<file path="src/rtl/step_seq_pkg.sv">
// step_seq_pkg: shared types, field widths and record field helpers for the
// step record sequencer.
// A record is {step mask, dwell ticks}. The mask has one bit per output pin and
// occupies the upper byte. Dwell ticks occupy the lower byte.
package step_seq_pkg;

  localparam int MASK_W  = 8;
  localparam int DWELL_W = 8;
  localparam int REC_W   = MASK_W + DWELL_W;

  // FSM state encoding. Plain constants keep the encoding fixed for legacy
  // tooling that inspects the state register.
  typedef logic [1:0] state_t;
  localparam state_t IDLE  = 2'd0;
  localparam state_t FETCH = 2'd1;
  localparam state_t PULSE = 2'd2;
  localparam state_t DWELL = 2'd3;

  // Step mask field of a record.
  function automatic logic [MASK_W-1:0] rec_mask(input logic [REC_W-1:0] rec);
    return rec[REC_W-1:DWELL_W];
  endfunction

  // Dwell tick count field of a record.
  function automatic logic [DWELL_W-1:0] rec_dwell(input logic [REC_W-1:0] rec);
    return rec[DWELL_W-1:0];
  endfunction

endpackage

</file>
<file path="src/rtl/step_record_sequencer_tick_prescaler.sv">
// tick_prescaler: divides clk by TICK_DIV and emits a one-cycle tick.
// While restart is high the count is held at 0. The first tick therefore
// lands TICK_DIV cycles after restart drops.
module tick_prescaler #(
  parameter int TICK_DIV = 16
) (
  input  logic clk,
  input  logic rst_n,
  input  logic restart,
  output logic tick
);

  localparam int CW = (TICK_DIV > 1) ? $clog2(TICK_DIV) : 1;
  localparam logic [CW-1:0] LAST = CW'(TICK_DIV - 1);
  localparam logic [CW-1:0] ONE  = CW'(1);

  logic [CW-1:0] cnt;

  assign tick = !restart && (cnt == LAST);

  // Free-running modulo-TICK_DIV count, held at zero during restart.
  always_ff @(posedge clk or negedge rst_n) begin
    if (!rst_n) begin
      cnt <= '0;
    end else if (restart || cnt == LAST) begin
      cnt <= '0;
    end else begin
      cnt <= cnt + ONE;
    end
  end

endmodule

</file>
<file path="src/rtl/step_record_sequencer.sv">
// step_record_sequencer: pops motion records from a show-ahead FIFO. For each
// record it drives a step pulse on the 8 pins, then waits for a timed dwell.
// Optional feature macro STEP_SEQ_COUNT_EN adds a 32-bit count of fetched
// records that had a non-zero step mask.
module step_record_sequencer
  import step_seq_pkg::*;
#(
  parameter int RECORD_W     = 16,
  parameter int PULSE_CYCLES = 8,
  parameter int TICK_DIV     = 16
) (
  input  logic                clk,
  input  logic                rst_n,
  input  logic                enable,
  input  logic                fifo_empty,
  input  logic [RECORD_W-1:0] fifo_data,
  output logic                fifo_read_en,
  output logic [MASK_W-1:0]   step_out,
  output logic                busy,
  output logic                underrun,
`ifdef STEP_SEQ_COUNT_EN
  output logic [31:0]         step_count,
`endif
  input  logic                clear_underrun
);

  localparam int PCW = (PULSE_CYCLES > 1) ? $clog2(PULSE_CYCLES) : 1;
  localparam logic [PCW-1:0]     PULSE_LAST = PCW'(PULSE_CYCLES - 1);
  localparam logic [PCW-1:0]     PULSE_ONE  = PCW'(1);
  localparam logic [DWELL_W-1:0] DWELL_ONE  = DWELL_W'(1);

  state_t             state;
  state_t             state_nxt;
  logic [PCW-1:0]     pulse_cnt;
  logic [DWELL_W-1:0] dwell_left;
  logic               tick;
  logic               pulse_last;
  logic               dwell_last;
  logic               rec_end;
  logic               underrun_set;
  logic [REC_W-1:0]   head_rec;

  assign head_rec     = fifo_data[REC_W-1:0];
  assign fifo_read_en = (state == FETCH) && !fifo_empty;
  assign busy         = (state != IDLE);
  assign pulse_last   = (state == PULSE) && (pulse_cnt == PULSE_LAST);
  assign dwell_last   = (state == DWELL) && tick && (dwell_left == DWELL_ONE);
  // A record ends after its last pulse cycle if it has no dwell. Otherwise it
  // ends on the final dwell tick.
  assign rec_end      = (pulse_last && dwell_left == '0) || dwell_last;

  // The prescaler starts each dwell from zero, so a dwell lasts exactly dwell*TICK_DIV cycles.
  tick_prescaler #(
    .TICK_DIV (TICK_DIV)
  ) u_prescaler (
    .clk     (clk),
    .rst_n   (rst_n),
    .restart (state != DWELL),
    .tick    (tick)
  );

  // Next-state decode; the end-of-record decision chains straight into FETCH when work is queued.
  always_comb begin
    state_nxt    = state;
    underrun_set = 1'b0;
    case (state)
      IDLE:    if (enable && !fifo_empty) state_nxt = FETCH;
      FETCH:   state_nxt = PULSE;
      PULSE:   if (pulse_last && dwell_left != '0) state_nxt = DWELL;
      DWELL:   state_nxt = DWELL;
      default: state_nxt = IDLE;
    endcase
    if (rec_end) begin
      if (enable && !fifo_empty) begin
        state_nxt = FETCH;
      end else begin
        state_nxt    = IDLE;
        underrun_set = enable;
      end
    end
  end

  // State register.
  always_ff @(posedge clk or negedge rst_n) begin
    if (!rst_n) state <= IDLE;
    else        state <= state_nxt;
  end

  // Record latch, pulse timing and dwell countdown. step_out is high for the whole PULSE state.
  always_ff @(posedge clk or negedge rst_n) begin
    if (!rst_n) begin
      step_out   <= '0;
      pulse_cnt  <= '0;
      dwell_left <= '0;
    end else begin
      case (state)
        FETCH: begin
          step_out   <= rec_mask(head_rec);
          dwell_left <= rec_dwell(head_rec);
          pulse_cnt  <= '0;
        end
        PULSE: begin
          pulse_cnt <= pulse_cnt + PULSE_ONE;
          if (pulse_last) step_out <= '0;
        end
        DWELL: begin
          if (tick) dwell_left <= dwell_left - DWELL_ONE;
        end
        default: step_out <= '0;
      endcase
    end
  end

  // Sticky underrun flag; a new underrun outranks a simultaneous clear.
  always_ff @(posedge clk or negedge rst_n) begin
    if (!rst_n)              underrun <= 1'b0;
    else if (underrun_set)   underrun <= 1'b1;
    else if (clear_underrun) underrun <= 1'b0;
  end

`ifdef STEP_SEQ_COUNT_EN
  // Count fetched records that actually step a pin; wraps naturally at 2^32.
  always_ff @(posedge clk or negedge rst_n) begin
    if (!rst_n)
      step_count <= '0;
    else if (fifo_read_en && rec_mask(head_rec) != '0)
      step_count <= step_count + 32'd1;
  end
`endif

endmodule

</file>
<file path="config.mk">
export PLATFORM = ihp-sg13g2
export DESIGN_NAME = step_record_sequencer
export DESIGN_NICKNAME = d
export VERILOG_FILES = /design/src/rtl/step_seq_pkg.sv /design/src/rtl/step_record_sequencer_tick_prescaler.sv /design/src/rtl/step_record_sequencer.sv
export SDC_FILE = /design/constraint.sdc
export NUM_CORES = 1
export LEC_CHECK = 0
export BUFFER_PORTS_ARGS = -buffer_cell sg13g2_buf_2
export CAP_MARGIN = 20
export CORE_ASPECT_RATIO = 1.5
export CORE_MARGIN = 20
export CORE_UTILIZATION = 30
export DETAILED_ROUTE_END_ITERATION = 10
export PLACE_DENSITY = 0.48
export RECOVER_POWER = 50
export SYNTH_ARGS = -nofsm -noshare
export SYNTH_HDL_FRONTEND = slang
export SYNTH_SLANG_ARGS = --single-unit
</file>
<file path="constraint.sdc">
create_clock -name clk -period 1 [get_ports clk]
set_clock_uncertainty 0.1 [all_clocks]
set_input_delay 0.2 -clock clk [delete_from_list [all_inputs] [get_ports clk]]
set_output_delay 0.2 -clock clk [all_outputs]
set_load 0.005 [all_outputs]
</file>
==> qor.csv, run 1 <==
stage,metric,value,unit
floorplan,Core Footprint,7770,um2
layout,P&R area growth vs syn,27.2,%
pwr,Pint,2.63,mW
placement,placed cell count,202,
global_routing,Tot GR Track Use,4.19,%
synth,Synth Net Count,171,
synth,YS warnings,1,
worst_setup_path,data required time at the worst endpoint,970,ps
routing,Metal3 WL,2.02,mm
routing,Via density,5.69,
pwr,clock network fraction of design power,11.6,%
global_routing,initial antenna violation count,0,
sta,Tightest Pin Transition,229,ps
sta,Slew HR,90.9,%
pwr,Leak,301,nW
clock_network,TritonCTS Buffers,5,
sta,Highest Clock Rate,1000,MHz
layout,Fillers,529,
clock_network,Clock Latency Late Sink,190,ps
global_routing,total grt overflow,0,
sta,RSZ-0062 raised after global routing,true,
global_routing,largest net degree at the start of global routing,9,
sta,fin. max-slew vios,0,
placement,port bufs,31,
synth,number of synthesized register bits,26,
sta,final hold violations,0,
clock_network,Worst-path clk slew,50,ps
layout,Multi-input gate area,1000,um2
synth,Post-Syn Area per Cell,16.3,um2
synth,post-synth cell types,28,
status,status,completed,
routing,drt wl/cell,23.6,um
pwr,Seq pwr share,61.2,%
routing,Detailed Route Iter0 Violations,47,
sta,max-fanout violation count,0,
floorplan,I/O Pins,32,
global_routing,first-pass GRT wire length,7.62,mm
routing,Detail Route Metal4 WL,110,um
layout,share of layout cells above drive strength 1,30.5,%
clock_network,hold buffer count at CTS,0,
routing,DRC viols,0,
global_routing,vias in the first global route,1235,
floorplan,num rows,28,
worst_setup_path,CP Data Arrival Time,960,ps
pwr,Net Sw Power,914,uW
worst_setup_path,crit end category,register,
global_routing,Metal2 Resource Use GR,11.4,%
hold_path,Hold Path Class,input pin to register,
synth,"top cells by area, synth","dfrbpq_1, o21ai_1, nand2_1",
synth,Syn Inst Count,150,
global_routing,Metal4 usage,0,%
pwr,logic gate share of total power,27.2,%
clock_network,Clock Sinks,26,
global_routing,GR peak layer,Metal2,
pwr,Sw Ratio,25.8,%
clock_network,CTS tree,done,
run,max-cap violation count,0,
sta,PnR worst setup slack,1.30,ps
clock_network,clock buffer depth,2,
layout,diode count,0,
sta,Tmin final,999,ps
sta,hold_ws,77.0,ps
routing,wl on Metal2,3.06,mm
routing,First-pass DRT Iterations,4,
layout,Final Non-Filler Cells,220,
routing,final WL,5.19,mm
floorplan,n_taps,0,
pwr,worst vdd ir,7.84,mV
layout,Register Area,1290,um2
synth,sequential area share after synthesis,52.2,%
sta,Setup Viol. Count Final,0,
floorplan,Die ar.,17100,um2
floorplan,Die Y,151,um
placement,Post-Place Setup Slack,-3.43,ps
floorplan,Die X,114,um
synth,Yosys top cell by area,dfrbpq_1,
global_routing,GR Metal3 Demand/Resource,6.05,%
routing,routed vias,1251,
floorplan,initial core utilization,31.4,%
worst_setup_path,WS Path Type,register to register,
sta,fin crit share,99.9,%
clock_network,CTS root buf,buf_4,
pwr,pwr/cell area,1140,nW/um2
placement,routability cong.,0.474,
layout,final net count,241,
placement,Final HPWL DP,3.96,mm
routing,Final ANT Viol Nets,0,
worst_setup_path,CP Launch Type,register,
pwr,total power,3.54,mW
synth,post-synth top area share,52.2,%
clock_network,H-Tree Depth,2,
layout,final core occ,40.0,%
synth,area of the mapped netlist,2440,um2
worst_setup_path,CP max FO,4,
-- sequential cells by signal, summed over array words and instances, names as in the netlist --
signal and flops:
underrun 1, pulse_cnt 3, dwell_left 8, step_out 8
state 2, u_prescaler.cnt 4
-- power by group through the flow --
stage               logic [mW]  clock network (mW)  registers (mW)
floorplan                0.521                   0            2.16
global placement         0.882                   0            2.15
detailed placement       0.900                   0            2.16
CTS                      0.915               0.434            2.15
global route              1.08               0.466            2.20
finish                   0.964               0.411            2.17
-- routing by layer --
| metal | vias up | part of all wire, % |
|---|---|---|
| Metal5 | - | 0 |
| Metal4 | 0 | 2.1 |
| Metal3 | 28 | 39 |
| Metal2 | 551 | 59 |
| Metal1 | 672 | - |
-- Yosys cell counts --
cell / count
a21o_1: 1
inv_1: 13
a21oi_2: 1
a21oi_1: 10
xor2_1: 2
nor4_2: 1
nand2_1: 17
a22oi_1: 5
buf_2: 1
nor3_1: 3
buf_8: 1
nor3_2: 1
nand4_1: 2
o21ai_1: 33
and4_1: 1
and2_1: 7
xnor2_1: 1
nand3_1: 5
buf_16: 1
and3_1: 1
nor2_1: 9
nand2_2: 1
dfrbpq_1: 26
nand3b_1: 1
and2_2: 1
inv_4: 1
buf_4: 2
nand2b_1: 2
-- kinds of logic after synthesis --
kind of cell	after synthesis	share of synthesized area [%]
flops	26	52.2
buf+inv	19	7.73
simple gates	52	19.0
xor+xnor	3	1.78
compound gates	50	19.3
-- cell usage in the layout (no fill, tap or decap), drive strengths merged --
| cell | n |
|---|---|
| a22oi | 5 |
| nand3 | 5 |
| inv | 16 |
| nand3b | 1 |
| a21o | 1 |
| o21ai | 33 |
| nor4 | 1 |
| buf | 73 |
| nor3 | 4 |
| xnor2 | 1 |
| a21oi | 11 |
| nand2 | 18 |
| nand2b | 2 |
| dfrbpq | 26 |
| and3 | 1 |
| and2 | 8 |
| nor2 | 9 |
| xor2 | 2 |
| and4 | 1 |
| nand4 | 2 |
-- layout make-up --
cell class | count | area share, %
repair buffers | 68 | 21.0
clock buffers | 5 | 2.34
multi-input cells | 105 | 32.2
inverters | 14 | 2.69
flip-flops and latches | 26 | 41.4
clock inverters | 2 | 0.350
-- critical path, stage by stage (launching register included) --
cell	delay, ps
dfrbpq_2	220
buf_8	90
and2_2	120
nand3_1	110
a21o_1	150
o21ai_1	80
-- metrics by stage --
stage                     TNS, ps  cell area [um2]
after global routing         -316             3110
final                           0             3110
after detailed placement    -3.43             2840
after floorplan                 0             2440
after global placement          0             2840
after CTS                    -108             2960
-- final timing paths --
path                                       endpoint               startpoint  depth (start not counted)  slack (ps)
max reg2reg                    underrun$_DFFE_PN0P_     state[1]$_DFFE_PN0P_                          5           1
min reg2reg                 step_out[1]$_DFFE_PN0P_  step_out[1]$_DFFE_PN0P_                          2         190
min in group asynchronous      state[1]$_DFFE_PN0P_                    rst_n                          1         200
min                         step_out[7]$_DFFE_PN0P_            fifo_data[15]                          3          80
max in group asynchronous  pulse_cnt[2]$_DFFE_PN0P_                    rst_n                          2         300
max                            underrun$_DFFE_PN0P_     state[1]$_DFFE_PN0P_                          5           1
-- timing repair --
action / CTS / global route
pin swaps: 1 / 19
gates resized for setup: 7 / 17
endpoints found under the hold margin: 0 / 0
setup buffers: 1 / 10
setup endpoints to repair: 3 / 13
No activity file was read; power rests on OpenSTA's default activity.
==> run 2: changes to the inputs <==
ABC_AREA = 1   (was unset)
==> qor.csv, run 2 <==
stage,metric,value,unit,change
sta,Slew HR,91.3,%,+0.46 points
sta,hold_ws,74.2,ps,-2.81 ps
sta,RSZ-0062 raised after global routing,true,,
global_routing,first-pass GRT wire length,7.58,mm,-0.47%
floorplan,n_taps,0,,unchanged
hold_path,Hold Path Class,input pin to register,,
routing,final WL,4.77,mm,-8.0%
layout,diode count,0,,unchanged
synth,mux contribution to synthesized area,0,%,unchanged
synth,area of the mapped netlist,2310,um2,-5.5%
worst_setup_path,CP Launch Type,register,,
sta,fin crit share,102,%,+2.3 points
synth,synth cell count leaders,"nand2_1, dfrbpq_1, nor2_1, inv_1, o21ai_1",,
floorplan,Die X,112,um,-1.8%
pwr,total power,3.26,mW,-7.8%
sta,Highest Clock Rate,979,MHz,-2.2%
sta,Tmin final,1020,ps,+22.8 ps
synth,"top cells by area, synth","dfrbpq_1, nand2_1, o21ai_1",,
routing,drt wl/cell,21.2,um,-10%
routing,wl on Metal2,2.56,mm,-16%
floorplan,I/O Pins,32,,unchanged
synth,largest family of logic cells by synthesized area,simple AND/OR/NAND/NOR gates,,
sta,PnR worst setup slack,-21.5,ps,-22.8 ps
routing,DRC viols,0,,unchanged
synth,number of synthesized register bits,26,,unchanged
global_routing,vias in the first global route,1234,,-0.081%
routing,Detailed Route Iter0 Violations,46,,-2.1%
synth,most common cell in the netlist,nand2_1,,
placement,placed cell count,215,,+6.4%
sta,max-fanout violation count,0,,unchanged
worst_setup_path,CP max FO,3,,-1
status,status,"complete, but fails checks",,
layout,final net count,246,,+2.1%
pwr,worst vdd ir,8.76,mV,+12%
synth,sequential area share after synthesis,55.2,%,+3.0 points
layout,"commonest non-fill, non-tap cells in the layout","buf_2, nand2_1, buf_1, dfrbpq_1, inv_1",,
synth,Syn Inst Count,156,,+4.0%
worst_setup_path,reg2reg setup slack,-20,ps,-20 ps
floorplan,Core Footprint,7250,um2,-6.7%
synth,Yosys top cell by area,dfrbpq_1,,
sta,fin. max-slew vios,0,,unchanged
global_routing,largest net degree at the start of global routing,9,,unchanged
worst_setup_path,crit end category,register,,
routing,DR top layer,Metal4,,
synth,Post-Syn Area per Cell,14.8,um2,-9.1%
status,failing checks,setup timing,,
global_routing,initial antenna violation count,0,,unchanged
clock_network,hold buffer count at CTS,0,,unchanged
pwr,pwr/cell area,1100,nW/um2,-3.8%
routing,Via density,5.16,,-9.3%
routing,Detail Route Metal4 WL,118,um,+7.3%
layout,largest registers,"dwell_left x8, step_out x8, u_prescaler.cnt x4",,
synth,XOR/XNOR share of the synthesized area,0,%,-1.8 points
synth,Synth Net Count,177,,+3.5%
routing,First-pass DRT Iterations,4,,unchanged
layout,Final Non-Filler Cells,225,,+2.3%
sta,Tightest Pin Transition,218,ps,-11.5 ps
synth,post-synth top area share,55.2,%,+3.0 points
clock_network,CTS root buf,buf_4,,
global_routing,Tot GR Track Use,4.27,%,+0.080 points
placement,Final HPWL DP,3.88,mm,-2.0%
synth,Synth Flop Type,dfrbpq_1,,
worst_setup_path,data required time at the worst endpoint,980,ps,about the same
floorplan,initial core utilization,31.8,%,+0.41 points
placement,port bufs,31,,unchanged
synth,post-synthesis compound-gate area fraction,11.2,%,-8.1 points
clock_network,Clock Latency Late Sink,200,ps,about the same
layout,P&R area growth vs syn,28.9,%,
routing,Final ANT Viol Nets,0,,unchanged
floorplan,Die Y,147,um,-2.0%
placement,routability cong.,0.510,,+7.4%
synth,post-synth cell types,17,,-39%
sta,final hold violations,0,,unchanged
floorplan,num rows,27,,-3.6%
worst_setup_path,CP Data Arrival Time,1000,ps,+40 ps
global_routing,total grt overflow,0,,unchanged
routing,Metal3 WL,2.10,mm,+3.9%
clock_network,H-Tree Depth,2,,unchanged
clock_network,CTS tree,done,,
synth,Simple-Gate Fraction of Synth Area,28.5,%,+9.4 points
clock_network,Worst-path clk slew,50,ps,about the same
routing,routed vias,1161,,-7.2%
worst_setup_path,WS Path Type,register to register,,
floorplan,Die ar.,16500,um2,-3.8%
layout,share of layout cells above drive strength 1,29.3,%,-1.1 points
synth,YS warnings,1,,unchanged
layout,"most common cell after layout, fill and taps aside",buf_2,,
placement,Area after DPL,2800,um2,-1.3%
clock_network,TritonCTS Buffers,5,,unchanged
clock_network,clock buffer depth,2,,unchanged
pwr,Leak,276,nW,-8.2%
clock_network,Clock Sinks,26,,unchanged
sta,Setup Viol. Count Final,5,,+5
layout,final instance area,2980,um2,-4.2%
run,max-cap violation count,0,,unchanged
-- run 2: cell families (layout without fill, tap and decap cells) --
kind of cell           after synthesis  count (layout)
buffers and inverters               21              90
flip-flops                          26              26
AO/OA/AOI/OAI                       28              28
AND/OR/NAND/NOR                     81              81
-- run 2: power by group --
part,total (mW),switching [mW],internal (mW)
Sequential,1.97,0.110,1.86
Clock,0.424,0.233,0.191
Combinational,0.873,0.460,0.413
Total,3.26,0.803,2.46
-- run 2: layout make-up --
class,count,area [um2]
clock buffer,5,72.6
clock inverter,2,10.9
fill,491,4270
inverter,19,107
multi-input combinational,109,960
sequential,26,1280
timing repair buffer,64,546
-- run 2: worst max-delay path: stages (launching register included) --
cell and delay, ps:
dfrbpq_1 190, nand3_1 150, o21ai_1 170, nand2_2 90, nor2_1 90, nand2_1 60, o21ai_1 40
-- run 2: repair_timing --
action	CTS	global route
setup buffers	3	1
endpoints found under the setup margin	11	21
pin swaps	4	4
resized for setup	12	9
-- run 2: worst paths after layout --
path / start / to / depth (start not counted)
min: fifo_data[12] / step_out[4]$_DFFE_PN0P_ / 3
max in group asynchronous: rst_n / dwell_left[3]$_DFFE_PN0P_ / 2
max: u_prescaler.cnt[0]$_DFF_PN0_ / dwell_left[0]$_DFFE_PN0P_ / 6
min in group asynchronous: rst_n / u_prescaler.cnt[2]$_DFF_PN0_ / 1
min reg2reg: step_out[7]$_DFFE_PN0P_ / step_out[7]$_DFFE_PN0P_ / 2
max reg2reg: u_prescaler.cnt[0]$_DFF_PN0_ / dwell_left[0]$_DFFE_PN0P_ / 6
-- run 2: routing by layer --
metal	vias up	track usage (%)
Metal1	655	-
Metal4	0	0
Metal5	-	0
Metal3	17	6.57
Metal2	489	11.1
-- run 2: per-stage QoR --
step	worst slack (ps)	TNS [ps]	util, %
3_3_place_gp	-65.0	-148	38.6
4_1_cts	-40.1	-228	40.7
2_1_floorplan	42.3	0	-
6_report	-21.5	-61.0	41.0
5_1_grt	-141	-954	41.0
3_5_place_dp	-63.7	-222	38.6
==> run 3: changes to the inputs <==
SETUP_SLACK_MARGIN = 0.02   (was unset)
==> qor.csv, run 3 (synthesized netlist as in run 2, its figures left out) <==
stage,metric,value,unit,change
routing,Via density,5.18,,+0.43%
clock_network,Clock Sinks,26,,unchanged
worst_setup_path,r2r endpoint,dwell_left[0]$_DFFE_PN0P_,,
floorplan,n_taps,0,,unchanged
worst_setup_path,data required time at the worst endpoint,980,ps,about the same
global_routing,vias in the first global route,1232,,-0.16%
sta,final hold violations,0,,unchanged
layout,Fillers,489,,-0.41%
worst_setup_path,Critical path origin,u_prescaler.cnt[0]$_DFF_PN0_,,
floorplan,I/O Pins,32,,unchanged
layout,"most common cell after layout, fill and taps aside",buf_2,,
routing,routed vias,1166,,+0.43%
hold_path,Hold Path Class,input pin to register,,
layout,final core occ,41.2,%,+0.18 points
global_routing,first-pass GRT wire length,7.58,mm,unchanged
clock_network,Clock Latency Late Sink,200,ps,about the same
layout,diode count,0,,unchanged
routing,DRC viols,0,,unchanged
sta,Slew HR,91.3,%,about the same
layout,share of layout cells above drive strength 1,30.2,%,+0.89 points
sta,max-fanout violation count,0,,unchanged
sta,Tmin final,1020,ps,+0.00680 ps
sta,RSZ-0062 raised after global routing,true,,
worst_setup_path,CP Launch Type,register,,
clock_network,CTS root buf,buf_4,,
global_routing,largest net degree at the start of global routing,9,,unchanged
pwr,worst vdd ir,8.76,mV,unchanged
clock_network,Worst-path clk slew,50,ps,about the same
placement,routability cong.,0.510,,unchanged
sta,Highest Clock Rate,979,MHz,about the same
layout,P&R area growth vs syn,29.5,%,
layout,final net count,246,,unchanged
sta,Tightest Pin Transition,218,ps,-0.0832 ps
worst_setup_path,CP Data Arrival Time,1000,ps,about the same
routing,drt wl/cell,21.2,um,about the same
routing,Detail Route Metal4 WL,101,um,-14%
placement,placed cell count,215,,unchanged
sta,fin. max-slew vios,0,,unchanged
floorplan,Die ar.,16500,um2,unchanged
sta,fin crit share,102,%,about the same
sta,PnR worst setup slack,-21.5,ps,-0.00680 ps
status,failing checks,setup timing,,
layout,largest registers,"dwell_left x8, step_out x8, u_prescaler.cnt x4",,
worst_setup_path,reg2reg setup slack,-20,ps,about the same
run,max-cap violation count,0,,unchanged
floorplan,Die Y,147,um,unchanged
clock_network,CTS tree,done,,
clock_network,TritonCTS Buffers,5,,unchanged
worst_setup_path,RR Startpoint,u_prescaler.cnt[0]$_DFF_PN0_,,
layout,Final Non-Filler Cells,225,,unchanged
placement,Final HPWL DP,3.88,mm,unchanged
routing,Detailed Route Iter0 Violations,44,,-4.3%
floorplan,num rows,27,,unchanged
clock_network,clock buffer depth,2,,unchanged
worst_setup_path,crit path capture,dwell_left[0]$_DFFE_PN0P_,,
layout,"commonest non-fill, non-tap cells in the layout","buf_2, nand2_1, buf_1, dfrbpq_1, inv_1",,
floorplan,Die X,112,um,unchanged
status,status,"complete, but fails checks",,
floorplan,initial core utilization,31.8,%,unchanged
worst_setup_path,cells on worst reg2reg path,6,,unchanged
global_routing,Tot GR Track Use,4.27,%,unchanged
routing,final WL,4.77,mm,about the same
routing,Metal3 WL,2.09,mm,-0.19%
clock_network,H-Tree Depth,2,,unchanged
floorplan,Core Footprint,7250,um2,unchanged
worst_setup_path,WS Path Type,register to register,,
pwr,Leak,275,nW,-0.20%
routing,First-pass DRT Iterations,4,,unchanged
routing,wl on Metal2,2.58,mm,+0.70%
pwr,pwr/cell area,1090,nW/um2,-0.32%
placement,port bufs,31,,unchanged
worst_setup_path,crit end category,register,,
routing,Final ANT Viol Nets,0,,unchanged
sta,Setup Viol. Count Final,5,,unchanged
global_routing,total grt overflow,0,,unchanged
global_routing,initial antenna violation count,0,,unchanged
worst_setup_path,CP max FO,3,,unchanged
## run 3: changes by cell type in the layout (fill, tap and decap cells not counted)
cell	delta
buf_1	-1
nand2b_1	-1
nand2b_2	+1
buf_4	+1
## run 3: power by group
group	switching, mW	internal [mW]
Combinational	0.462	0.414
Sequential	0.110	1.86
Clock	0.233	0.191
Total	0.805	2.46
## run 3: final cells by class
class | count | area (um2) | share of cell area, %
timing repair buffer | 64 | 553 | 18.5
inverter | 19 | 107 | 3.58
multi-input combinational | 109 | 965 | 32.3
clock inverter | 2 | 10.9 | 0.364
clock buffer | 5 | 72.6 | 2.43
sequential | 26 | 1280 | 42.8
## run 3: timing repair
item,4_1_cts,5_1_grt
pin swaps,4,6
resized for setup,12,12
hold buffers,0,0
setup endpoints to repair,13,22
setup buffers,3,1
## run 3: worst max-delay path: stages, from the launching register on
cell	delay, ps
dfrbpq_1	190
nand3_1	150
o21ai_1	170
nand2_2	90
nor2_1	90
nand2_1	60
o21ai_1	40
## run 3: how the worst min path moves through the flow
stage | from | end | slack (ps) | cells after the start
2_1_floorplan | u_prescaler.cnt[0]$_DFF_PN0_ | u_prescaler.cnt[0]$_DFF_PN0_ | 160 | 1
3_3_place_gp | step_out[2]$_DFFE_PN0P_ | step_out[2]$_DFFE_PN0P_ | 180 | 2
3_5_place_dp | step_out[3]$_DFFE_PN0P_ | step_out[3]$_DFFE_PN0P_ | 180 | 2
4_1_cts | fifo_data[12] | step_out[4]$_DFFE_PN0P_ | 70 | 3
5_1_grt | enable | underrun$_DFFE_PN0P_ | 70 | 3
6_report | fifo_data[12] | step_out[4]$_DFFE_PN0P_ | 70 | 3
## run 3: stage by stage
stage / setup TNS (ps) / cell area [um2] / setup slack, ps / power [mW] / hold WS [ps]
6_report: -61.2 / 2990 / -21.5 / 3.27 / 73.1
5_1_grt: -954 / 2990 / -141 / 3.46 / 72.1
4_1_cts: -228 / 2950 / -40.1 / 3.27 / 70.1
3_5_place_dp: -222 / 2800 / -63.7 / 2.79 / 182
3_3_place_gp: -148 / 2800 / -65.0 / 2.76 / 178
2_1_floorplan: 0 / 2310 / 42.3 / 2.45 / 160
## run 3: layer usage
layer   part of all wire, %  vias to the layer above  track usage [%]
Metal4                  2.1                        0                0
Metal1                    -                      655                -
Metal3                   44                       18             6.57
Metal2                   54                      493             11.1
Metal5                    0                        -                0
